[config.mk]
export PLATFORM = ihp-sg13g2
export DESIGN_NAME = vip_field_receiver_16b_flat
export DESIGN_NICKNAME = d
export VERILOG_FILES = /design/src/rtl/vip_field_receiver_16b_pkg.sv /design/src/rtl/vip_field_receiver_16b_if.sv /design/src/rtl/vip_field_receiver_16b_ctrl_decoder.sv /design/src/rtl/vip_field_receiver_16b.sv /design/src/flat_wrapper.sv
export SDC_FILE = /design/constraint.sdc
export NUM_CORES = 1
export LEC_CHECK = 0
export BUFFER_PORTS_ARGS = -buffer_cell sg13g2_buf_2
export CAP_MARGIN = 0
export CORE_UTILIZATION = 60
export CTS_BUF_LIST = sg13g2_buf_8
export DETAILED_ROUTE_END_ITERATION = 10
export GPL_TIMING_DRIVEN = 0
export PLACE_DENSITY = 0.84
export SETUP_SLACK_MARGIN = 0.4
export SYNTH_ARGS = -nofsm -noshare
export SYNTH_HDL_FRONTEND = slang
export SYNTH_SLANG_ARGS = --single-unit
export TNS_END_PERCENT = 10
[constraint.sdc]
create_clock -name clock -period 2.2 [get_ports clock]
set_input_delay 0.22 -clock clock [delete_from_list [all_inputs] [get_ports clock]]
set_output_delay 0.22 -clock clock [all_outputs]
set_load 0.03 [all_outputs]
[src/rtl/vip_field_receiver_16b_pkg.sv]
// Shared packet-type constants, parser states, error bit indices and the nibble
// pack/unpack helpers used by both the field generator and this receiver.
package vip_pkg;

   localparam logic [3:0] PKT_DATA = 4'h0;
   localparam logic [3:0] PKT_CTRL = 4'hF;

   localparam int ERR_CTRL  = 0;
   localparam int ERR_SHORT = 1;
   localparam int ERR_LONG  = 2;
   localparam int ERR_SEQ   = 3;

   typedef enum logic [1:0] {ST_IDLE, ST_CTRL, ST_DATA, ST_SKIP} state_t;

   // A control beat carries one byte: high nibble in data[3:0], low nibble in data[11:8].
   function automatic logic [7:0] beat_to_byte(input logic [15:0] d);
      return {d[3:0], d[11:8]};
   endfunction

   function automatic logic [15:0] byte_to_beat(input logic [7:0] b);
      return {4'h0, b[3:0], 4'h0, b[7:4]};
   endfunction

endpackage

[src/rtl/vip_field_receiver_16b_if.sv]
// 16-bit Avalon-ST video sink bundle; ready is the only sink-driven signal.
// No payload storage, the source sees ready held high outside reset.
interface vip_field_receiver_16b_if;
   logic [15:0] asi_in0_data;
   logic        asi_in0_valid;
   logic        asi_in0_startofpacket;
   logic        asi_in0_endofpacket;
   logic        asi_in0_ready;

   modport master (output asi_in0_data, asi_in0_valid, asi_in0_startofpacket,
                   asi_in0_endofpacket, input asi_in0_ready);
   modport slave  (input asi_in0_data, asi_in0_valid, asi_in0_startofpacket,
                   asi_in0_endofpacket, output asi_in0_ready);
endinterface

[src/rtl/vip_field_receiver_16b_ctrl_decoder.sv]
// Control packet decoder: assembles width/height/nibble, range-checks on EOP and commits.
// Commit visible the cycle after the EOP beat; never stalls the stream.
module vip_ctrl_decoder
   import vip_pkg::*;
#(
   parameter int MAX_WIDTH  = 1024,
   parameter int MAX_HEIGHT = 1024
) (
   input  logic        clock,
   input  logic        reset_n,
   input  logic        start,
   input  logic        beat,
   input  logic        last,
   input  logic [15:0] data,
   output logic        malformed,
   output logic [15:0] frame_width,
   output logic [15:0] frame_height,
   output logic        interlaced,
   output logic        field_id,
   output logic        params_valid
);

   localparam logic [16:0] MAX_W = 17'(MAX_WIDTH);
   localparam logic [16:0] MAX_H = 17'(MAX_HEIGHT);

   logic [2:0]  cnt, cnt_nx;
   logic [15:0] w_acc, h_acc, w_nx, h_nx;
   logic [3:0]  nib_acc, nib_nx;
   logic [7:0]  b;
   logic        ok, commit;

   // Next-accumulator values include the current beat so EOP on beat 4 can commit at once.
   always_comb begin
      b      = beat_to_byte(data);
      w_nx   = w_acc;
      h_nx   = h_acc;
      nib_nx = nib_acc;
      cnt_nx = (cnt == 3'd6) ? cnt : cnt + 3'd1;
      case (cnt)
         3'd0:    w_nx[15:8] = b;
         3'd1:    w_nx[7:0]  = b;
         3'd2:    h_nx[15:8] = b;
         3'd3:    h_nx[7:0]  = b;
         3'd4:    nib_nx     = data[3:0];
         default: ;
      endcase
   end

   assign ok = (cnt_nx == 3'd5) && (w_nx != 16'd0) && ({1'b0, w_nx} <= MAX_W)
               && (h_nx != 16'd0) && ({1'b0, h_nx} <= MAX_H);
   assign commit    = beat && last && ok;
   assign malformed = beat && last && !ok;

   always_ff @(posedge clock or negedge reset_n) begin
      if (!reset_n) begin
         cnt          <= '0;
         w_acc        <= '0;
         h_acc        <= '0;
         nib_acc      <= '0;
         frame_width  <= '0;
         frame_height <= '0;
         interlaced   <= 1'b0;
         field_id     <= 1'b0;
         params_valid <= 1'b0;
      end else begin
         if (start) begin
            cnt <= '0;
         end else if (beat) begin
            cnt     <= cnt_nx;
            w_acc   <= w_nx;
            h_acc   <= h_nx;
            nib_acc <= nib_nx;
         end
         if (commit) begin
            frame_width  <= w_nx;
            frame_height <= h_nx;
            interlaced   <= nib_nx[3];
            field_id     <= nib_nx[2];
            params_valid <= 1'b1;
         end
      end
   end

endmodule

[src/rtl/vip_field_receiver_16b.sv]
// Avalon-ST video field parser: control decode, pixel x/y walk, sticky error flags.
// Pixels one cycle after their beat; ready is high every cycle after reset (no backpressure).
module vip_field_receiver_16b
   import vip_pkg::*;
#(
   parameter int MAX_WIDTH  = 1024,
   parameter int MAX_HEIGHT = 1024,
   parameter int CW         = 11
) (
   input  logic                 clock,
   input  logic                 reset_n,
   vip_field_receiver_16b_if.slave in0,
   output logic [15:0]          pix_data,
   output logic                 pix_valid,
   output logic [CW-1:0]        pix_x,
   output logic [CW-1:0]        pix_y,
   output logic                 pix_sof,
   output logic                 pix_eol,
   output logic                 pix_eof,
   output logic [15:0]          frame_width,
   output logic [15:0]          frame_height,
   output logic                 interlaced,
   output logic                 field_id,
   output logic                 params_valid,
   output logic [15:0]          field_count,
   output logic [3:0]           err_status,
   input  logic                 err_clear
);

   state_t      state;
   logic        ready;
   logic [15:0] x, y;
   logic        done;
   logic        xfer, sop, payload, eop, ctrl_start, ctrl_beat, ctrl_bad;
   logic        eol_hit, eof_hit, emit;
   logic [3:0]  hdr_type, err_set;

   assign in0.asi_in0_ready = ready;
   assign xfer       = in0.asi_in0_valid && ready;
   assign eop        = in0.asi_in0_endofpacket;
   assign sop        = xfer && in0.asi_in0_startofpacket;
   assign payload    = xfer && !in0.asi_in0_startofpacket;
   assign hdr_type   = in0.asi_in0_data[3:0];
   assign ctrl_start = sop && (hdr_type == PKT_CTRL) && !eop;
   assign ctrl_beat  = payload && (state == ST_CTRL);
   assign eol_hit    = (x == frame_width - 16'd1);
   assign eof_hit    = eol_hit && (y == frame_height - 16'd1);
   assign emit       = payload && (state == ST_DATA) && !done;

   vip_ctrl_decoder #(.MAX_WIDTH(MAX_WIDTH), .MAX_HEIGHT(MAX_HEIGHT)) u_dec (
      .clock        (clock),
      .reset_n      (reset_n),
      .start        (ctrl_start),
      .beat         (ctrl_beat),
      .last         (eop),
      .data         (in0.asi_in0_data),
      .malformed    (ctrl_bad),
      .frame_width  (frame_width),
      .frame_height (frame_height),
      .interlaced   (interlaced),
      .field_id     (field_id),
      .params_valid (params_valid)
   );

   always_comb begin
      err_set = '0;
      if (sop) begin
         if (state != ST_IDLE) err_set[ERR_SEQ] = 1'b1;
         if (hdr_type == PKT_CTRL && eop) err_set[ERR_CTRL] = 1'b1;
         if (hdr_type == PKT_DATA && !params_valid) err_set[ERR_SEQ] = 1'b1;
         if (hdr_type == PKT_DATA && params_valid && eop) err_set[ERR_SHORT] = 1'b1;
      end else if (payload && state == ST_DATA) begin
         if (done) err_set[ERR_LONG] = 1'b1;
         if (eop && !done && !eof_hit) err_set[ERR_SHORT] = 1'b1;
      end
      err_set[ERR_CTRL] = err_set[ERR_CTRL] | ctrl_bad;
   end

   always_ff @(posedge clock or negedge reset_n) begin
      if (!reset_n) begin
         state       <= ST_IDLE;
         ready       <= 1'b0;
         x           <= '0;
         y           <= '0;
         done        <= 1'b0;
         pix_data    <= '0;
         pix_valid   <= 1'b0;
         pix_x       <= '0;
         pix_y       <= '0;
         pix_sof     <= 1'b0;
         pix_eol     <= 1'b0;
         pix_eof     <= 1'b0;
         field_count <= '0;
         err_status  <= '0;
      end else begin
         ready      <= 1'b1;
         pix_valid  <= emit;
         err_status <= (err_clear ? 4'b0000 : err_status) | err_set;
         if (emit) begin
            pix_data <= in0.asi_in0_data;
            pix_x    <= x[CW-1:0];
            pix_y    <= y[CW-1:0];
            pix_sof  <= (x == 16'd0) && (y == 16'd0);
            pix_eol  <= eol_hit;
            pix_eof  <= eof_hit;
            if (eof_hit) done <= 1'b1;
            if (eol_hit) begin
               x <= '0;
               y <= y + 16'd1;
            end else begin
               x <= x + 16'd1;
            end
         end
         // Any SOP restarts parsing, abandoning whatever packet was in flight.
         if (sop) begin
            x    <= '0;
            y    <= '0;
            done <= 1'b0;
            if (eop) begin
               state <= ST_IDLE;
               if (hdr_type == PKT_DATA && params_valid) field_count <= field_count + 16'd1;
            end else if (hdr_type == PKT_CTRL) begin
               state <= ST_CTRL;
            end else if (hdr_type == PKT_DATA && params_valid) begin
               state <= ST_DATA;
            end else begin
               state <= ST_SKIP;
            end
         end else if (payload && eop) begin
            state <= ST_IDLE;
            if (state == ST_DATA) field_count <= field_count + 16'd1;
         end
      end
   end

endmodule

[src/flat_wrapper.sv]
// flat-port wrapper written by rule: the top's interface ports become plain ports
module vip_field_receiver_16b_flat import vip_pkg::*;
#(
   parameter int MAX_WIDTH  = 1024,
   parameter int MAX_HEIGHT = 1024,
   parameter int CW         = 11
)
  (clock, reset_n, pix_data, pix_valid, pix_x, pix_y, pix_sof, pix_eol, pix_eof, frame_width, frame_height, interlaced, field_id, params_valid, field_count, err_status, err_clear, in0_asi_in0_data, in0_asi_in0_valid, in0_asi_in0_startofpacket, in0_asi_in0_endofpacket, in0_asi_in0_ready);
  vip_field_receiver_16b_if in0_i ();
  input  logic clock;
  input  logic reset_n;
  output logic [15:0] pix_data;
  output logic pix_valid;
  output logic [CW-1:0] pix_x;
  output logic [CW-1:0] pix_y;
  output logic pix_sof;
  output logic pix_eol;
  output logic pix_eof;
  output logic [15:0] frame_width;
  output logic [15:0] frame_height;
  output logic interlaced;
  output logic field_id;
  output logic params_valid;
  output logic [15:0] field_count;
  output logic [3:0] err_status;
  input  logic err_clear;
  input wire logic [$bits(in0_i.asi_in0_data)-1:0] in0_asi_in0_data;
  input wire logic [$bits(in0_i.asi_in0_valid)-1:0] in0_asi_in0_valid;
  input wire logic [$bits(in0_i.asi_in0_startofpacket)-1:0] in0_asi_in0_startofpacket;
  input wire logic [$bits(in0_i.asi_in0_endofpacket)-1:0] in0_asi_in0_endofpacket;
  output wire logic [$bits(in0_i.asi_in0_ready)-1:0] in0_asi_in0_ready;
  assign in0_i.asi_in0_data = in0_asi_in0_data;
  assign in0_i.asi_in0_valid = in0_asi_in0_valid;
  assign in0_i.asi_in0_startofpacket = in0_asi_in0_startofpacket;
  assign in0_i.asi_in0_endofpacket = in0_asi_in0_endofpacket;
  assign in0_asi_in0_ready = in0_i.asi_in0_ready;
  vip_field_receiver_16b #(.MAX_WIDTH(MAX_WIDTH), .MAX_HEIGHT(MAX_HEIGHT), .CW(CW)) u_core (.clock(clock), .reset_n(reset_n), .in0(in0_i), .pix_data(pix_data), .pix_valid(pix_valid), .pix_x(pix_x), .pix_y(pix_y), .pix_sof(pix_sof), .pix_eol(pix_eol), .pix_eof(pix_eof), .frame_width(frame_width), .frame_height(frame_height), .interlaced(interlaced), .field_id(field_id), .params_valid(params_valid), .field_count(field_count), .err_status(err_status), .err_clear(err_clear));
endmodule
==> flow_summary.toml, run 1 <==
[timing]
finalSetupViolations = 2
drv_fanout = 1
period_share = 1.00
grt_setup_unrepaired = "yes"
slew_headroom = 0.768
skew_ns = 0.0110
worst_slack_ns = -0.00888
fin_tns_setup_ns = -0.0162
min_period_ns = 2.21
worstMarginPinSlew_ns = 0.582
clock.fmax_ghz = 0.453
hold_viol = 0
drv_slew = 0

[logic_synthesis]
synth_nets = 944
ys_ff_latch = 170
synthDistinctLibCells = 33
synth_compound_area_frac = 0.0723
syn_inst = 922
synth-xor-area-share = 0.0305
yosysWarnings = 1
muxShareOfSynthArea = 0.136
seq_area_frac_synth = 0.500
synth_simple_gate_area_share = 0.197
synthesis.area_um2 = 16700
synth_comb_area_leader = "simple AND/OR/NAND/NOR gates"
ys.flop_type = "dfrbpq_1"
avgSynthCellArea_um2 = 18.1

[placement]
portBuffers = 111
place.gp.congestion = 0.509
dp_hpwl_um = 28200
dpl_cell_area_um2 = 18200
pre_cts_ws_ns = -0.460

[worst_setup_path]
worstPathCellList = "buf_8 > buf_16 > or4_1 > buf_8 > nor3_2 > buf_1 > buf_1 > buf_2 > nand4_1 > nand3b_1 > buf_1 > buf_2 > buf_2 > buf_2 > buf_2 > buf_1 > buf_1 > and2_1 > a22oi_1 > a21o_1"
cp.arrival_ns = 2.40
cp_slowest_stage_delay_ns = 0.22
crit_type = "reg2reg"
slowest_stage = "or4_1"
required_ns = 2.39
crit_path_end_kind = "flip-flop"
startpoint_type = "flip-flop"
cp_max_fo = 4

[routing]
avgViaCountPerCell = 6.80
dr.pass1.iters = 6
postRouteAntennaNets = 0
finalWirelength_um = 38700
vias = 8200
wl_metal3_um = 15800
drc = 0
dr_wl_metal4_um = 2660
wl_metal2_um = 20100
post_drt_wl_per_cell_um = 32.1
drtIter0Drc = 662

[finish]
nets = 1219
nFillCells = 1030
antenna-diode-count = 0
drive_gt1_frac = 0.211
layout_commonest_cell = "dfrbpq_1"
area_growth_pct = 23.7
final_area_um2 = 20600
layout_common_cells = "dfrbpq_1 (166), buf_1 (137), buf_2 (129), mux2_1 (125), buf_8 (69)"

[clock_tree]
tritoncts = "built"
cts_buffer_depth = 3
path_clk_slew_ns = 0.03
clock_sink_count = 170
worstSkewPairLatency_ns = 0.31
htreeDepth = 5
root_buffer = "buf_8"
postCtsHoldBufs = 0
cts_buffers = 49

[floorplan]
die_h_um = 202
die_width_um = 202
die_area_um2 = 40700
start_util = 0.617
row_count = 43
core_area_um2 = 27000
tap-cell-count = 0
io_pins = 120

[power]
vdd_ir_drop_max_mv = 3.89
pwr-share-seq = 0.553
p_per_area_nw_per_um2 = 433
cell_internal_pwr_mw = 7.04
switchingPower_mw = 1.88
p_total_mw = 8.92
clockPowerShare = 0.288
switching_share = 0.211
comb_power_share = 0.159
p_leak_nw = 581

[outcome]
status = "finished with violations"
violations = "fanout limit, setup timing"

[global_routing]
grt_max_degree = 17
antenna_found_initial = 0
grt.total_usage = 0.121
grt_pass1_wl_um = 57200
grt_overflow = 0
first_global_vias = 7954

[min_path]
hold_path_class = "in2reg"

[run]
maxCapViolations = 0
==> cells in the mapped netlist (20+ instances only) <==
| library cell | instances | area share |
|---|---|---|
| buf_1 | 65 | 0.028 |
| nor3_1 | 24 | 0.013 |
| nor4_1 | 34 | 0.022 |
| dfrbpq_1 | 170 | 0.50 |
| mux2_1 | 125 | 0.14 |
| a22oi_1 | 25 | 0.016 |
| and2_1 | 30 | 0.016 |
| nor2_1 | 67 | 0.029 |
| nand4_1 | 20 | 0.013 |
| o21ai_1 | 55 | 0.030 |
| xnor2_1 | 20 | 0.017 |
| inv_1 | 40 | 0.013 |
| nand3_1 | 32 | 0.017 |
| nand2_1 | 46 | 0.020 |
| nor2b_1 | 28 | 0.015 |
==> final timing paths <==
| kind | to | slack (ns) | start | depth (start not counted) |
|---|---|---|---|---|
| worst max-delay path | u_core.x[10]$_DFFE_PN0P_ | -0.009 | u_core.u_dec.frame_width[0]$_DFFE_PN0P_ | 20 |
| worst min-delay path | u_core.pix_data[6]$_DFFE_PN0P_ | 0.11 | in0_asi_in0_data[6] | 2 |
| worst max register to register | u_core.x[10]$_DFFE_PN0P_ | -0.009 | u_core.u_dec.frame_width[0]$_DFFE_PN0P_ | 20 |
| worst min register to register | u_core.pix_y[9]$_DFFE_PN0P_ | 0.28 | u_core.pix_y[9]$_DFFE_PN0P_ | 2 |
| max in group asynchronous | u_core.u_dec.frame_width[1]$_DFFE_PN0P_ | 1.00 | reset_n | 6 |
| min in group asynchronous | u_core.y[11]$_DFFE_PN0P_ | 0.38 | reset_n | 2 |
==> power groups by stage <==
stage	registers [mW]	clock network (mW)	logic, mW
2_1_floorplan	5.07	0	0.757
3_3_place_gp	4.96	0	1.24
3_5_place_dp	4.95	0	1.32
4_1_cts	4.92	2.57	1.34
5_1_grt	4.96	2.70	1.51
6_report	4.93	2.57	1.42
==> critical path, delay by kind of cell (launching register included) <==
family,cells,cell delay [ns]
buffers and inverters,13,1.01
AOI/OAI and AO/OA,2,0.18
DFF,1,0.19
and+or+nand+nor,5,0.71
==> metrics by stage <==
step / hold WS (ns) / instances / util
2_1_floorplan: 0.283 / 922 / -
3_3_place_gp: 0.272 / 1033 / 0.655
3_5_place_dp: 0.276 / 1109 / 0.675
4_1_cts: 0.0927 / 1189 / 0.735
5_1_grt: 0.0802 / 1205 / 0.763
6_report: 0.109 / 1205 / 0.763
==> repair_timing <==
item	4_1_cts	5_1_grt
gates resized for setup	36	83
pin swaps	14	49
endpoints found under the setup margin	80	84
gates cloned	0	0
setup buffers	21	16
==> state kept, by name, indices dropped and copies added (netlist names), 11 cells and up <==
| register | cells |
|---|---|
| u_core.field_count | 16 |
| u_core.pix_data | 16 |
| u_core.u_dec.frame_height | 16 |
| u_core.u_dec.frame_width | 16 |
| u_core.u_dec.h_acc | 16 |
| u_core.u_dec.w_acc | 16 |
| u_core.x | 16 |
| u_core.y | 16 |
| u_core.pix_x | 11 |
| u_core.pix_y | 11 |
==> area by class of cell <==
| class | instances | area, um^2 | area share |
|---|---|---|---|
| sequential | 170 | 8340 | 0.404 |
| multi-input combinational | 621 | 7390 | 0.359 |
| timing repair buffer | 224 | 2400 | 0.117 |
| clock buffer | 49 | 1160 | 0.0561 |
| buffer | 90 | 1040 | 0.0504 |
| inverter | 40 | 218 | 0.0106 |
| clock inverter | 10 | 54.4 | 0.00264 |
| tie | 1 | 7.26 | 0.000352 |
==> cells by family after synthesis <==
group,Yosys count
xor gates and xnor gates,35
and+or+nand+nor,344
AOI/OAI and AO/OA,117
other,1
DFF,170
muxes,125
buffers and inverters,130
==> layer usage <==
metal   vias to the layer above  share of wire  track usage
Metal2                     3848           0.52        0.312
Metal4                       13          0.069      0.00825
Metal5                        -         0.0023            0
Metal1                     3930              -            -
Metal3                      409           0.41        0.180
(Power assumes the default switching activity.)
==> inputs of run 2 (changes only) <==
--- a/config.mk
+++ b/config.mk
@@ -12,7 +12,6 @@
 export DETAILED_ROUTE_END_ITERATION = 10
 export GPL_TIMING_DRIVEN = 0
 export PLACE_DENSITY = 0.84
-export SETUP_SLACK_MARGIN = 0.4
 export SYNTH_ARGS = -nofsm -noshare
 export SYNTH_HDL_FRONTEND = slang
 export SYNTH_SLANG_ARGS = --single-unit
==> flow_summary.toml, run 2 (same netlist as run 1, synthesis figures left out) <==
[global_routing]
grt_pass1_wl_um = 55500
grt_use_metal4 = 0.00933
grt.total_usage = 0.117
grt.busiest_layer = "Metal2"
grt_overflow = 0
antenna_found_initial = 0
grtUsagemetal2 = 0.291
first_global_vias = 7921
grt_max_degree = 17
grt_use_metal3 = 0.181

[power]
pwr-share-seq = 0.559
clockPowerShare = 0.292
cell_internal_pwr_mw = 6.99
comb_power_share = 0.149
switchingPower_mw = 1.83
switching_share = 0.208
p_leak_nw = 605
p_per_area_nw_per_um2 = 449
vdd_ir_drop_max_mv = 5.86

[timing]
worstMarginPinSlew_ns = 0.564
clock.fmax_ghz = 0.477
min_period_ns = 2.10
worst_slack_ns = 0.103
fin_tns_setup_ns = 0
slew_headroom = 0.775
drv_slew = 0
drv_fanout = 1
finalSetupViolations = 0
grt_setup_unrepaired = "yes"
hold_viol = 0
period_share = 0.953
skew_ns = 0.00830

[routing]
postRouteAntennaNets = 0
drtIter0Drc = 569
finalWirelength_um = 36700
dr.pass1.iters = 4
vias = 8023
drc = 0
avgViaCountPerCell = 6.81
post_drt_wl_per_cell_um = 31.2

[clock_tree]
worstSkewPairLatency_ns = 0.31
path_clk_slew_ns = 0.03
root_buffer = "buf_8"
tritoncts = "built"
cts_buffer_depth = 3
cts_buffers = 49
clock_sink_count = 170
htreeDepth = 5

[floorplan]
tap-cell-count = 0
die_h_um = 202
io_pins = 120
start_util = 0.617
die_area_um2 = 40700
die_width_um = 202
row_count = 43
core_area_um2 = 27000

[worst_setup_path]
crit_end = "u_core.pix_eof$_DFFE_PN0P_"
crit_start = "u_core.u_dec.frame_width[0]$_DFFE_PN0P_"
reg2reg_depth = 15
required_ns = 2.39
crit_type = "reg2reg"
r2r_end = "u_core.pix_eof$_DFFE_PN0P_"
reg2reg_slack_ns = 0.10
worstReg2RegStart = "u_core.u_dec.frame_width[0]$_DFFE_PN0P_"
crit_path_end_kind = "flip-flop"
startpoint_type = "flip-flop"
cp_max_fo = 8
cp.arrival_ns = 2.28

[min_path]
hold_depth = 2
hold_path_class = "in2reg"

[placement]
portBuffers = 111
pre_cts_ws_ns = -0.313
place.gp.congestion = 0.518
dp_hpwl_um = 27900

[finish]
layout_common_cells = "dfrbpq_1 (169), buf_1 (136), buf_2 (134), mux2_1 (125), nor2_1 (67)"
nets = 1192
layout_commonest_cell = "dfrbpq_1"
antenna-diode-count = 0
drive_gt1_frac = 0.180
area_growth_pct = 18.1

[outcome]
violations = "fanout limit"
status = "finished with violations"

[run]
maxCapViolations = 0
[run 2: power by group through the flow]
stage	Combinational [mW]	Clock [mW]	Sequential [mW]
after detailed placement	1.30	0	4.96
after global routing	1.42	2.72	4.95
final	1.32	2.58	4.93
after CTS	1.30	2.58	4.92
after global placement	1.23	0	4.96
after floorplan	0.757	0	5.07
[run 2: cell type report]
cell class                      count  area [um^2]
Buffer                             89          831
Clock buffer                       49         1160
Clock inverter                     10         54.4
Fill cell                        1134         7330
Inverter                           40          218
Multi-Input combinational cell    621         7290
Sequential cell                   170         8330
Tie cell                            1         7.26
Timing Repair Buffer              198         1780
[run 2: worst min path at each step]
| stage | startpoint | endpoint | slack [ns] |
|---|---|---|---|
| after floorplan | u_core.done$_DFFE_PN0P_ | u_core.done$_DFFE_PN0P_ | 0.28 |
| after global placement | u_core.pix_y[9]$_DFFE_PN0P_ | u_core.pix_y[9]$_DFFE_PN0P_ | 0.27 |
| after detailed placement | u_core.pix_y[9]$_DFFE_PN0P_ | u_core.pix_y[9]$_DFFE_PN0P_ | 0.28 |
| after CTS | in0_asi_in0_data[6] | u_core.pix_data[6]$_DFFE_PN0P_ | 0.09 |
| after global routing | in0_asi_in0_data[4] | u_core.pix_data[4]$_DFFE_PN0P_ | 0.07 |
| final | in0_asi_in0_data[13] | u_core.pix_data[13]$_DFFE_PN0P_ | 0.11 |
[run 2: per-stage QoR]
stage | util | power (mW) | hold WS (ns) | cell area (um^2) | cells
2_1_floorplan | - | 5.83 | 0.283 | 16700 | 922
4_1_cts | 0.722 | 8.81 | 0.0881 | 19500 | 1170
6_report | 0.729 | 8.82 | 0.107 | 19700 | 1178
5_1_grt | 0.729 | 9.10 | 0.0718 | 19700 | 1178
3_5_place_dp | 0.675 | 6.25 | 0.277 | 18200 | 1110
3_3_place_gp | 0.654 | 6.19 | 0.271 | 17700 | 1033
[run 2: critical path, cell delays in order (launching register included)]
cell and delay (ns):
dfrbpq_2 0.21, buf_16 0.09, or4_1 0.22, buf_8 0.09
nor3_2 0.12, buf_8 0.11, buf_1 0.08, nand3_1 0.08
mux2_1 0.20, nand4_1 0.14, buf_4 0.15, buf_16 0.09
buf_16 0.07, nor4_2 0.13, buf_1 0.11, mux2_1 0.10
[run 2: timing repair]
| item | 4_1_cts | 5_1_grt |
|---|---|---|
| pin swaps | 3 | 15 |
| resized for setup | 11 | 22 |
| setup endpoints to repair | 35 | 63 |
| endpoints found under the hold margin | 0 | 0 |
| setup buffers | 1 | 9 |
| hold buffers | 0 | 0 |
[run 2: routing by layer]
| layer | wire [um] | vias up |
|---|---|---|
| Metal2 | 18300 | 3747 |
| Metal5 | 67 | - |
| Metal4 | 2620 | 12 |
| Metal1 | - | 3873 |
| Metal3 | 15800 | 391 |
==> inputs of run 3 (changes only) <==
--- a/config.mk
+++ b/config.mk
@@ -7,12 +7,15 @@
 export LEC_CHECK = 0
 export BUFFER_PORTS_ARGS = -buffer_cell sg13g2_buf_2
 export CAP_MARGIN = 0
-export CORE_UTILIZATION = 60
+export CORE_MARGIN = 20
+export CORE_UTILIZATION = 59
 export CTS_BUF_LIST = sg13g2_buf_8
 export DETAILED_ROUTE_END_ITERATION = 10
 export GPL_TIMING_DRIVEN = 0
-export PLACE_DENSITY = 0.84
+export PLACE_DENSITY = 0.83
+export SLEW_MARGIN = 10
 export SYNTH_ARGS = -nofsm -noshare
 export SYNTH_HDL_FRONTEND = slang
+export SYNTH_HIERARCHICAL = 1
 export SYNTH_SLANG_ARGS = --single-unit
 export TNS_END_PERCENT = 10
==> flow_summary.toml, run 3 <==
[floorplan]
io_pins = 120
row_count = 42
die_area_um2 = 42000
tap-cell-count = 0
start_util = 0.613
die_width_um = 205
core_area_um2 = 26100
die_h_um = 205

[timing]
grt_setup_unrepaired = "yes"
min_period_ns = 2.16
finalSetupViolations = 0
hold_viol = 0
drv_slew = 0
worstMarginPinSlew_ns = 0.342
period_share = 0.981
clock.fmax_ghz = 0.464
skew_ns = 0.0103
drv_fanout = 1
slew_headroom = 0.864
hold_slack_ns = 0.108

[routing]
vias = 7221
drtIter0Drc = 477
finalWirelength_um = 33300
avgViaCountPerCell = 6.61
postRouteAntennaNets = 0
drc = 0
post_drt_wl_per_cell_um = 30.5
dr.pass1.iters = 4

[outcome]
status = "finished with violations"
violations = "fanout limit"

[clock_tree]
worstSkewPairLatency_ns = 0.31
clock_sink_count = 170
path_clk_slew_ns = 0.03
root_buffer = "buf_8"
htreeDepth = 5
cts_buffer_depth = 3
tritoncts = "built"
postCtsHoldBufs = 0
cts_buffers = 49

[worst_setup_path]
worstReg2RegStart = "u_core/u_dec/frame_width[1]$_DFFE_PN0P_"
cp.arrival_ns = 2.35
crit_type = "reg2reg"
r2r_end = "u_core/x[15]$_DFFE_PN0P_"
startpoint_type = "flip-flop"
crit_path_end_kind = "flip-flop"
reg2reg_slack_ns = 0.04
required_ns = 2.39
reg2reg_depth = 12
cp_max_fo = 8

[logic_synthesis]
avgSynthCellArea_um2 = 19.2
synth_commonest_cells = "dfrbpq_1 (170), mux2_1 (121), nand2_1 (49)"
synthTopCellsByArea = "dfrbpq_1 (52%), mux2_1 (14%), xnor2_1 (3.0%)"
yosysWarnings = 5
synth_nets = 858
synthesis.area_um2 = 16000
seq_area_frac_synth = 0.520
synth_top_area_frac = 0.520
synthDistinctLibCells = 36
ys_ff_latch = 170
synth_area_leader_cell = "dfrbpq_1"
syn_inst = 836
synthMostInstantiatedCell = "dfrbpq_1"
ys.flop_type = "dfrbpq_1"

[finish]
nFillCells = 1087
drive_gt1_frac = 0.200
layout_commonest_cell = "dfrbpq_1"
layout_common_cells = "dfrbpq_1 (167), buf_2 (139), mux2_1 (121), buf_1 (111), buf_8 (53)"
area_growth_pct = 18.2
antenna-diode-count = 0
nets = 1106
final_area_um2 = 18900

[min_path]
hold_path_class = "in2reg"
hold_depth = 2
holdPathEnd = "u_core/pix_data[12]$_DFFE_PN0P_"
min-delay-start = "in0_asi_in0_data[12]"

[global_routing]
first_global_vias = 7138
grt_pass1_wl_um = 50500
antenna_found_initial = 0
grt_overflow = 0
grt.total_usage = 0.104
grt_max_degree = 17

[power]
p_per_area_nw_per_um2 = 435
p_total_mw = 8.24
p_leak_nw = 596
vdd_ir_drop_max_mv = 7.99

[placement]
portBuffers = 119
dpl_cell_area_um2 = 17600
dp_hpwl_um = 25400
place.gp.congestion = 0.531

[run]
maxCapViolations = 0
## run 3: cell count changes after synthesis, moves of 6 or more
cell	before	now
a21oi_1	15	25
nor2_1	67	34
nor2b_1	28	22
and2_1	30	8
or3_2	0	6
a22oi_1	25	8
xnor2_1	20	33
nand2b_1	9	16
or3_1	9	3
and4_1	10	4
buf_1	65	42
o21ai_1	55	48
nor4_1	34	26
## run 3: cell families (layout without fill, tap and decap cells)
| family | Yosys count | in the layout | share of synthesized area |
|---|---|---|---|
| AND/OR/NAND/NOR | 285 | 285 | 0.172 |
| flip-flops | 170 | 170 | 0.520 |
| multiplexers | 121 | 121 | 0.137 |
| AO/OA/AOI/OAI | 109 | 109 | 0.0702 |
| buffers and inverters | 99 | 355 | 0.0543 |
| XOR/XNOR | 51 | 51 | 0.0462 |
| other | 1 | 1 | 0.000453 |
## run 3: stage by stage
| step | cells | utilization | setup TNS (ns) | worst slack, ns |
|---|---|---|---|---|
| final | 1092 | 0.725 | 0 | 0.0427 |
| after floorplan | 836 | - | 0 | 0.180 |
| after detailed placement | 1019 | 0.672 | -8.35 | -0.375 |
| after global routing | 1092 | 0.725 | -0.173 | -0.0414 |
| after CTS | 1084 | 0.722 | 0 | 0.000340 |
| after global placement | 955 | 0.655 | -43.25 | -0.318 |
## run 3: worst max-delay path by stage
stage	from	endpoint	slack, ns	depth (start not counted)
detailed placement	u_core/u_dec/frame_width[1]$_DFFE_PN0P_	u_core/y[8]$_DFFE_PN0P_	-0.37	12
floorplan	u_core/u_dec/frame_width[1]$_DFFE_PN0P_	u_core/x[15]$_DFFE_PN0P_	0.18	10
global route	u_core/u_dec/frame_width[1]$_DFFE_PN0P_	u_core/x[15]$_DFFE_PN0P_	-0.04	12
CTS	u_core/u_dec/frame_width[0]$_DFFE_PN0P_	u_core/y[4]$_DFFE_PN0P_	0.0003	13
global placement	reset_n	u_core/pix_x[5]$_DFFE_PN0P_	-0.32	1
finish	u_core/u_dec/frame_width[1]$_DFFE_PN0P_	u_core/x[15]$_DFFE_PN0P_	0.04	12
## run 3: timing repair
action / 4_1_cts / 5_1_grt
resized for setup: 5 / 13
endpoints found under the hold margin: 0 / 0
cloned: 0 / 0
setup buffers: 6 / 10
endpoints found under the setup margin: 56 / 51
pin swaps: 5 / 10
## run 3: cell type report
type | instances | area [um^2] | share of cell area
tie | 1 | 7.26 | 0.000383
clock buffer | 49 | 1160 | 0.0610
buffer | 61 | 635 | 0.0335
timing repair buffer | 199 | 1710 | 0.0900
inverter | 36 | 198 | 0.0104
sequential | 170 | 8330 | 0.440
multi-input combinational | 566 | 6850 | 0.362
clock inverter | 10 | 54.4 | 0.00287
## run 3: report_power, final
part           internal, mW  switching [mW]  total [mW]
logic                 0.423           0.588        1.01
clock network          1.64           0.926        2.57
registers              4.56           0.105        4.66
## run 3: metal layers
metal | routed length (um) | vias to the layer above | global-route usage
Metal1 | - | 3589 | -
Metal2 | 17000 | 3347 | 0.264
Metal3 | 14400 | 280 | 0.162
Metal4 | 1940 | 5 | 0.00369
Metal5 | 15 | - | 0
## run 3: critical path, stage by stage (launching register included)
cell and delay [ns]:
dfrbpq_2 0.22, nor4_2 0.31, nand4_1 0.16, buf_4 0.13, xnor2_1 0.10, a221oi_1 0.23
buf_1 0.13, inv_2 0.06, a21oi_1 0.12, buf_2 0.12, buf_1 0.18, a21o_1 0.16
a21o_1 0.10
